--- config.mk ---
export PLATFORM = asap7
export DESIGN_NAME = data_mem_arbiter
export DESIGN_NICKNAME = d
export VERILOG_FILES = /design/src/rtl/data_mem_arbiter.sv
export SDC_FILE = /design/constraint.sdc
export NUM_CORES = 1
export LEC_CHECK = 0
export BUFFER_PORTS_ARGS = -buffer_cell BUFx2_ASAP7_75t_R
export CORE_UTILIZATION = 33
export CORNER = TC
export CTS_BUF_LIST = BUFx2_ASAP7_75t_R
export DETAILED_ROUTE_END_ITERATION = 12
export MAX_ROUTING_LAYER = M5
export PLACE_DENSITY = 0.9
export SYNTH_ARGS = -nofsm -noshare
export SYNTH_HDL_FRONTEND = slang
export SYNTH_SLANG_ARGS = --single-unit
--- constraint.sdc ---
# times in ps, capacitances in fF
create_clock -name clk -period 498 [get_ports clk]
set_input_delay 99.6 -clock clk [delete_from_list [all_inputs] [get_ports clk]]
set_output_delay 99.6 -clock clk [all_outputs]
set_load 3 [all_outputs]
--- src/rtl/data_mem_arbiter.sv ---
// CPU/host arbiter for one single-port data memory with read-return routing.
// Optional conflict counter: define DATA_MEM_ARB_PERF_EN.
module data_mem_arbiter #(
  parameter int AW       = 12,
  parameter int MAX_WAIT = 8,
  parameter int CW       = 4
) (
  input  logic          clk,
  input  logic          rst_n,
  input  logic          cpu_req,
  input  logic          cpu_we,
  input  logic [AW-1:0] cpu_addr,
  input  logic [31:0]   cpu_wdata,
  output logic          cpu_gnt,
  output logic          cpu_rvalid,
  output logic [31:0]   cpu_rdata,
  input  logic          host_req,
  input  logic          host_we,
  input  logic [AW-1:0] host_addr,
  input  logic [31:0]   host_wdata,
  output logic          host_gnt,
  output logic          host_rvalid,
  output logic [31:0]   host_rdata,
  output logic          mem_en,
  output logic          mem_we,
  output logic [AW-1:0] mem_addr,
  output logic [31:0]   mem_wdata,
  input  logic [31:0]   mem_rdata,
  output logic [31:0]   conflict_cnt
);

  typedef enum logic [1:0] {
    IDLE,
    CPU_RD,
    HOST_RD
  } state_e;

  state_e        state_q;
  logic [CW-1:0] wait_q;
  logic [CW-1:0] wait_d;
  logic          force_gnt;

  assign force_gnt = host_req
                   && (wait_q >= CW'(MAX_WAIT));
  assign host_gnt  = host_req
                   && (force_gnt || !cpu_req);
  assign cpu_gnt   = cpu_req && !host_gnt;
  assign mem_en    = cpu_gnt || host_gnt;

  always_comb begin
    mem_we    = 1'b0;
    mem_addr  = '0;
    mem_wdata = '0;
    unique case (1'b1)
      cpu_gnt: begin
        mem_we    = cpu_we;
        mem_addr  = cpu_addr;
        mem_wdata = cpu_wdata;
      end
      host_gnt: begin
        mem_we    = host_we;
        mem_addr  = host_addr;
        mem_wdata = host_wdata;
      end
      default: ;
    endcase
  end

  // Starvation counter saturates rather than wrapping.
  always_comb begin
    wait_d = wait_q;
    if (!host_req || host_gnt)
      wait_d = '0;
    else if (wait_q != '1)
      wait_d = wait_q + 1'b1;
  end

  always_ff @(posedge clk or negedge rst_n) begin
    if (!rst_n) begin
      state_q <= IDLE;
      wait_q  <= '0;
    end else begin
      wait_q <= wait_d;
      unique case (1'b1)
        cpu_gnt && !cpu_we:   state_q <= CPU_RD;
        host_gnt && !host_we: state_q <= HOST_RD;
        default:              state_q <= IDLE;
      endcase
    end
  end

  assign cpu_rvalid  = (state_q == CPU_RD);
  assign host_rvalid = (state_q == HOST_RD);
  assign cpu_rdata   = cpu_rvalid  ? mem_rdata : '0;
  assign host_rdata  = host_rvalid ? mem_rdata : '0;

`ifdef DATA_MEM_ARB_PERF_EN
  logic [31:0] conflict_q;

  always_ff @(posedge clk or negedge rst_n) begin
    if (!rst_n)
      conflict_q <= '0;
    else if (cpu_req && host_req)
      conflict_q <= conflict_q + 32'd1;
  end

  assign conflict_cnt = conflict_q;
`else
  assign conflict_cnt = '0;
`endif

endmodule
==> metrics.txt, run 1 <==
worst path buffer plus inverter count 2; number of synthesized register bits 6; Initial Util 34.3%; Worst Setup Path Type register to primary output; Place WS 134 ps; fin worst setup slack 127 ps; Hold Vio Cnt, Final 0; CP Capture Type primary output; synth top area cells AND3x1, AO32x1, BUFx2, DFFASRHQNx1, BUFx6f; IO Count 272; DR pass1 iterations 4; R2R Path Start wait_q[3]; Simple-Gate Fraction of Synth Area 35.4%; Max Slew Vio Count 0; achievable clock frequency 2690 MHz; Power Total 0.0932 mW; global route total overflow 0; gr usage total 15.0%; slowest stage delay, CP 95 ps; Skew-Pair Late Insertion Delay 36 ps; setup_tns 0 ps; Finished Layout Cells 477; WL/cell 2.05 µm; predominant post-synthesis flop cell DFFASRHQNx1; cell family with most CP delay buffers and inverters; nets@finish 549; Worst-Margin Slew 210 ps; Startpoint Class register; Worst slew margin 34.3%; vias in the first global route 2938; ordered list of cells on the worst path INVx1, AND3x1, BUFx2; Post-CTS Resized 0; largest net degree at the start of global routing 50; Tmin final 371 ps; DRT Wirelength 976 µm; fraction of layout cells with a size suffix above 1 60.6%; clock skew 1.93 ps; Post-DP HPWL 838 µm; Pwr Density 2560 nW/µm²; Site Rows 28; Hold Path Class primary input to asynchronous set/reset pin; Leakage 31.1 nW; slowest library cell on the worst path INVx1; status finished clean; top-count cell post-synth AND3x1; cells after synthesis 199; vias per cell 6.52; r2r worst-path depth 3; post-synthesis compound-gate area fraction 26.8%; critical-path maximum fanout 33; worst r2r dst state_q[0]; cts-stage hold buffer count 0; Syn-to-layout area delta 81.5%; unrepaired setup endpoints after global routing no; H-Tree Level Count 1; setup repair bufs after CTS 0; # DRC 0; Clock Path Buffers 2; antenna-violating nets left 0; IO Port Bufs 239; Crit. path cell count 3; xor and xnor area share after synthesis 0.800%; die width 9.79 µm; largest family of logic cells by synthesized area simple AND/OR/NAND/NOR gates; diode count 0; Async S/R FF share, synth 100%; Final GP Congestion 0.682; final period utilization 74.5%; Synthesis Warnings 1; max capacitance violation total 0; die footprint 95.9 µm²; R2R setup slack 284 ps; core area 58.4 µm²; Vias 3111; Worst-path clk slew 12 ps; post-placement cell count 474; Iter 0 DRT Violations 124; CTS Buf Count 3; share of the synthesized area in the top cell type 30.1%; sequential share of the synthesized area 11.3%; Netlist cell types 18; first-pass GRT wire length 1.43 mm; Synth top cells by count AND3x1, BUFx2, AO32x1, BUFx6f, DFFASRHQNx1; Crit path required time 398 ps; DIE HEIGHT 9.79 µm; post-synthesis adder-cell area fraction 0%; synthesized area 20.0 µm²; root buffer cell BUFx2; Synth area leader AND3x1; CTS sink count 6; CTS tree done; worst-case vdd ir drop 0.000578 V; Synth Area per Inst 0.101 µm²; Setup violations, final 0; critical path arrival 272 ps
cell usage in the layout (no fill, tap or decap):
master / n
BUFx2: 242
DFFASRHQNx1: 6
OR2x2: 1
OAI21x1: 1
AND2x2: 4
AND4x1: 1
AND3x1: 69
XOR2x2: 1
TIELOx1: 32
OR3x1: 1
AND2x4: 1
INVx1: 5
INVx2: 1
NAND2x2: 2
TIEHIx1: 6
BUFx3: 3
AO32x1: 45
how the worst max path moves through the flow:
stage,slack [ps],from,to
2_1_floorplan,191,host_req,mem_addr[0]
3_3_place_gp,135,host_req,mem_addr[3]
3_5_place_dp,134,host_req,mem_addr[3]
4_1_cts,129,state_q[1],host_rdata[5]
5_1_grt,115,state_q[1],host_rdata[5]
6_report,127,state_q[1],host_rdata[5]
state kept, by name (all words and copies together), names as in the netlist:
| name | flops |
|---|---|
| state_q | 2 |
| wait_q | 4 |
cell families (layout without fill, tap and decap cells):
| group | after synthesis | in the layout |
|---|---|---|
| XOR/XNOR | 1 | 1 |
| buffers and inverters | 65 | 251 |
| other | 2 | 38 |
| AO/OA/AOI/OAI | 46 | 46 |
| flip-flops | 6 | 6 |
| AND/OR/NAND/NOR | 79 | 79 |
layer usage:
metal | wire length (µm) | GRT usage (%) | vias to the layer above
M7 | 0 | - | -
M6 | 0 | - | 0
M5 | 92 | 6.46 | 0
M4 | 204 | 9.55 | 120
M3 | 387 | 20.1 | 390
M2 | 292 | 21.5 | 1457
M1 | - | - | 1144
power breakdown:
| part | internal, mW | switching (mW) | leakage (nW) |
|---|---|---|---|
| combinational | 0.0339 | 0.0388 | 30.0 |
| sequential | 0.00924 | 0.000412 | 0.896 |
| clock | 0.00609 | 0.00468 | 0.205 |
| total | 0.0492 | 0.0439 | 31.1 |
through the flow:
| stage | instance area, µm² | hold slack, ps | utilization [%] |
|---|---|---|---|
| 2_1_floorplan | 21.6 | 69.7 | - |
| 3_3_place_gp | 36.2 | 71.8 | 61.9 |
| 3_5_place_dp | 36.2 | 76.1 | 61.9 |
| 4_1_cts | 36.4 | 57.3 | 62.3 |
| 5_1_grt | 36.4 | 56.7 | 62.3 |
| 6_report | 36.4 | 57.1 | 62.3 |
cell type report:
cell class	count	area, µm²
Clock buffer	3	0.219
Fill cell	349	22.0
Inverter	6	0.277
Multi-Input combinational cell	126	12.6
Sequential cell	6	2.27
Tap cell	56	1.63
Tie cell	38	1.66
Timing Repair Buffer	242	17.7
worst register-to-register path: stages (launching register included):
cell         delay (ps)
DFFASRHQNx1          74
INVx2                17
NAND2x2              63
AND3x1               42
Note: power is estimated with default switching activity, not from simulation.
==> run 2, diff against run 1 <==
--- a/config.mk
+++ b/config.mk
@@ -6,12 +6,12 @@
 export NUM_CORES = 1
 export LEC_CHECK = 0
 export BUFFER_PORTS_ARGS = -buffer_cell BUFx2_ASAP7_75t_R
-export CORE_UTILIZATION = 33
+export CORE_UTILIZATION = 30
 export CORNER = TC
 export CTS_BUF_LIST = BUFx2_ASAP7_75t_R
 export DETAILED_ROUTE_END_ITERATION = 12
 export MAX_ROUTING_LAYER = M5
-export PLACE_DENSITY = 0.9
+export PLACE_DENSITY = 0.83
 export SYNTH_ARGS = -nofsm -noshare
 export SYNTH_HDL_FRONTEND = slang
 export SYNTH_SLANG_ARGS = --single-unit
==> constraint.sdc (replaced) <==
# times in ps, capacitances in fF
create_clock -name clk -period 360 [get_ports clk]
set_input_delay 72 -clock clk [delete_from_list [all_inputs] [get_ports clk]]
set_output_delay 72 -clock clk [all_outputs]
set_load 3 [all_outputs]
==> run 2 against run 1 <==
Effect of this change:
- hold slack lost 27 ps
- setup slack lost 110 ps
- routed wire length grew 2.0%
- sequential power grew 38%
- power grew 39%
- global-route usage shrank 1.4 points
- clock skew shrank 0.16 ps
- die area grew 7.9%
- register-to-register slack lost 160 ps
- largest power group unchanged
==> metrics.txt, run 2 (synthesized netlist as in run 1, its figures left out) <==
die width 10.2 µm; vias in the first global route 2979; nets@finish 552; critical-path maximum fanout 47; Setup crit start wait_q[3]; first-pass GRT wire length 1.40 mm; die footprint 104 µm²; fin worst setup slack 16.9 ps; CTS Buf Count 3; Worst Setup Path Type register to primary output; commonest non-fill, non-tap cell in the layout BUFx2; WL/cell 2.07 µm; root buffer cell BUFx2; cts-stage hold buffer count 0; Leakage 31.6 nW; diode count 0; Clock Path Buffers 2; setup_tns 0 ps; DR pass1 iterations 4; core area 63.4 µm²; Iter 0 DRT Violations 214; gr usage total 13.6%; Worst-path clk slew 12 ps; ordered list of cells on the worst path INVx2, NAND2x2, AO32x1, BUFx2; Pwr Density 3520 nW/µm²; Place WS 47.9 ps; Max Slew Vio Count 0; most frequent cells in the layout BUFx2, AND3x1, AO32x1, TIELOx1; worst-case vdd ir drop 0.000862 V; critical path arrival 271 ps; CTS sink count 6; largest net degree at the start of global routing 50; DRT Wirelength 996 µm; Site Rows 29; CTS tree done; slowest stage delay, CP 74 ps; Crit path required time 288 ps; Hold Vio Cnt, Final 0; Syn-to-layout area delta 83.1%; clock skew 1.76 ps; Setup violations, final 0; Hold Path Class primary input to asynchronous set/reset pin; Tmin final 343 ps; H-Tree Level Count 1; slowest library cell on the worst path DFFASRHQNx1; final period utilization 95.3%; Post-CTS Resized 0; achievable clock frequency 2910 MHz; Vias 3132; Worst-Margin Slew 150 ps; max capacitance violation total 0; unrepaired setup endpoints after global routing no; biggest regs wait_q x4, state_q x2; Worst slew margin 53.1%; DIE HEIGHT 10.2 µm; Final GP Congestion 0.679; IO Count 272; Initial Util 31.6%; CP Capture Type primary output; setup repair bufs after CTS 0; Startpoint Class register; antenna-violating nets left 0; Post-DP HPWL 850 µm; status finished clean; IO Port Bufs 239; R2R Path Start wait_q[3]; number of flip-flops in the largest register 4; largest register by flop count wait_q; global route total overflow 0; vias per cell 6.50; # DRC 0; fraction of layout cells with a size suffix above 1 60.8%; Skew-Pair Late Insertion Delay 35 ps
-- run 2: changes by cell type in the layout (fill, tap and decap cells not counted), sizes merged --
cell,change
BUF,+3
-- run 2: area by class of cell --
type / instances / area, µm²
fillers: 386 / 26.7
repair buffers: 245 / 17.9
multi-input cells: 126 / 12.6
flip-flops and latches: 6 / 2.27
well taps: 58 / 1.69
tie cells: 38 / 1.66
inverters: 6 / 0.277
clock buffers: 3 / 0.219
-- run 2: through the flow --
stage | hold slack, ps | cells | utilization, % | total power, mW | instance area, µm²
final | 29.7 | 482 | 57.9 | 0.129 | 36.7
after global placement | 68.7 | 479 | 57.5 | 0.113 | 36.5
after global routing | 28.7 | 482 | 57.9 | 0.134 | 36.7
after CTS | 30.7 | 482 | 57.9 | 0.129 | 36.7
after detailed placement | 69.1 | 479 | 57.5 | 0.114 | 36.5
after floorplan | 50.8 | 235 | - | 0.0746 | 21.6
-- run 2: path summary, 6_finish.rpt --
| kind | end | slack [ps] | cells past startpoint |
|---|---|---|---|
| min reg2reg | wait_q[2] | 73 | 2 |
| min in group clk | state_q[1] | 60 | 3 |
| max in group asynchronous | wait_q[2] | 316 | 1 |
| max reg2reg | state_q[0] | 126 | 4 |
| min | wait_q[1] | 30 | 1 |
| max | mem_addr[7] | 17 | 4 |
-- run 2: where the power goes --
group | switching, mW | internal, mW | leakage [nW]
clock network | 0.00644 | 0.00842 | 0.205
registers | 0.000558 | 0.0128 | 0.896
logic | 0.0539 | 0.0470 | 30.5
total | 0.0609 | 0.0682 | 31.6
-- run 2: layer usage --
layer / wire length, µm / track usage (%)
M2: 302 / 20.6
M3: 391 / 17.4
M4: 221 / 8.90
M5: 81 / 5.25
M6: 0 / -
M7: 0 / -
-- run 2: worst max-delay path: cells and delay by family, from the launching register on --
| kind | cells | cell delay (ps) |
|---|---|---|
| AOI/OAI and AO/OA | 1 | 42 |
| buffers and inverters | 2 | 43 |
| and+or+nand+nor | 1 | 61 |
| DFF | 1 | 74 |
==> run 3, diff against run 2 <==
--- a/config.mk
+++ b/config.mk
@@ -12,6 +12,8 @@
 export DETAILED_ROUTE_END_ITERATION = 12
 export MAX_ROUTING_LAYER = M5
 export PLACE_DENSITY = 0.83
+export RECOVER_POWER = 50
+export REMOVE_ABC_BUFFERS = 1
 export SYNTH_ARGS = -nofsm -noshare
 export SYNTH_HDL_FRONTEND = slang
 export SYNTH_SLANG_ARGS = --single-unit
==> constraint.sdc (replaced) <==
# times in ps, capacitances in fF
create_clock -name clk -period 330 [get_ports clk]
set_input_delay 66 -clock clk [delete_from_list [all_inputs] [get_ports clk]]
set_output_delay 66 -clock clk [all_outputs]
set_load 3 [all_outputs]
==> run 3 against run 2 <==
Effect of this change:
- sequential cell count is the same
- via count shrank 1.1%
- non-clock buffer count is the same
- global-route usage grew 0.44 points
- final area is essentially flat
- die area is the same
- hold slack lost 5.4 ps
- clock skew shrank 0.36 ps
- sequential power grew 9.8%
- utilization is essentially flat
- combinational power grew 9%
- critical path type unchanged
- critical endpoint is now mem_wdata[0]
==> metrics.txt, run 3 (synthesized netlist as in run 1, its figures left out) <==
Final Util 57.9%; DR pass1 iterations 4; WL/cell 2.11 µm; critical path arrival 251 ps; global route total overflow 0; Post-CTS Resized 0; root buffer cell BUFx2; ordered list of cells on the worst path NAND2x2, AND2x4, AO32x1, BUFx2; Clock Path Buffers 2; Place WS 50.4 ps; Post-DP HPWL 876 µm; Power Total 0.141 mW; most frequent cells in the layout BUFx2, AND3x1, AO32x1, TIELOx1; Syn-to-layout area delta 83.1%; diode count 0; max capacitance violation total 0; Initial Util 31.6%; Leakage 31.7 nW; Site Rows 29; die width 10.2 µm; achievable clock frequency 3150 MHz; H-Tree Level Count 1; largest register by flop count wait_q; Worst slew margin 51.2%; largest net degree at the start of global routing 50; Skew-Pair Late Insertion Delay 35 ps; critical-path maximum fanout 46; Worst-Margin Slew 156 ps; clock skew 1.40 ps; nets@finish 552; CTS Buf Count 3; slowest stage delay, CP 75 ps; Iter 0 DRT Violations 171; Fillers 407; gr usage total 14.1%; Startpoint Class register; biggest regs wait_q x4, state_q x2; status finished clean; IO Count 272; Setup violations, final 0; number of flip-flops in the largest register 4; # DRC 0; Final GP Congestion 0.702; vias in the first global route 2960; antenna-violating nets left 0; setup repair bufs after CTS 0; Crit path required time 264 ps; core area 63.4 µm²; Hold Vio Cnt, Final 0; first-pass GRT wire length 1.42 mm; worst-case vdd ir drop 0.00102 V; worst path buffer plus inverter count 1; Worst Setup Path Type register to primary output; Worst-path clk slew 12 ps; cell family with most CP delay flip-flops; Max Slew Vio Count 0; DIE HEIGHT 10.2 µm; IO Port Bufs 239; cts-stage hold buffer count 0; fin worst setup slack 13.0 ps; Tmin final 317 ps; final period utilization 96.1%; vias per cell 6.43; CTS tree done; Hold Path Class primary input to asynchronous set/reset pin; die footprint 104 µm²; slowest library cell on the worst path DFFASRHQNx1; setup_tns 0 ps; commonest non-fill, non-tap cell in the layout BUFx2; Vias 3098; DRT Wirelength 1.02 mm; fraction of layout cells with a size suffix above 1 60.8%; CTS sink count 6; unrepaired setup endpoints after global routing no; CP Capture Type primary output; Pwr Density 3840 nW/µm²
## run 3: cell types whose count changed in the layout (fill, tap and decap cells not counted)
cell and change:
BUFx2 +3, BUFx6f +1, BUFx3 -4
## run 3: final cells by class
type	instances	area, µm²	share of cell area [%]
Clock buffer	3	0.219	0.596
Inverter	6	0.277	0.755
Multi-Input combinational cell	126	12.6	34.4
Sequential cell	6	2.27	6.20
Tap cell	58	1.69	4.61
Tie cell	38	1.66	4.53
Timing Repair Buffer	245	18.0	48.9
## run 3: final timing paths
| kind | startpoint | to | slack, ps | depth (start not counted) |
|---|---|---|---|---|
| max | wait_q[3] | mem_wdata[0] | 13 | 4 |
| min | rst_n | wait_q[2] | 24 | 1 |
| max reg2reg | wait_q[3] | state_q[0] | 149 | 4 |
| min reg2reg | wait_q[2] | wait_q[2] | 73 | 2 |
| max in group asynchronous | rst_n | wait_q[3] | 292 | 1 |
| min in group clk | cpu_we | state_q[0] | 53 | 3 |
## run 3: metal layers
metal	up-vias	global-route usage, %	wire (µm)
M1	1150	-	-
M2	1452	20.2	294
M3	396	18.4	392
M4	100	9.75	238
M5	0	5.54	93
M6	0	-	0
M7	-	-	0
## run 3: power breakdown
part | leakage, nW | internal (mW) | switching (mW) | total [mW]
combinational | 30.6 | 0.0512 | 0.0589 | 0.110
clock | 0.205 | 0.00919 | 0.00700 | 0.0162
sequential | 0.896 | 0.0139 | 0.000634 | 0.0146
## run 3: through the flow
step                hold slack (ps)  instances  area, µm²
finish                         24.4        482       36.7
global route                   23.4        482       36.7
CTS                            24.5        482       36.8
detailed placement             63.2        479       36.5
global placement               62.9        479       36.5
floorplan                      44.8        176       16.8
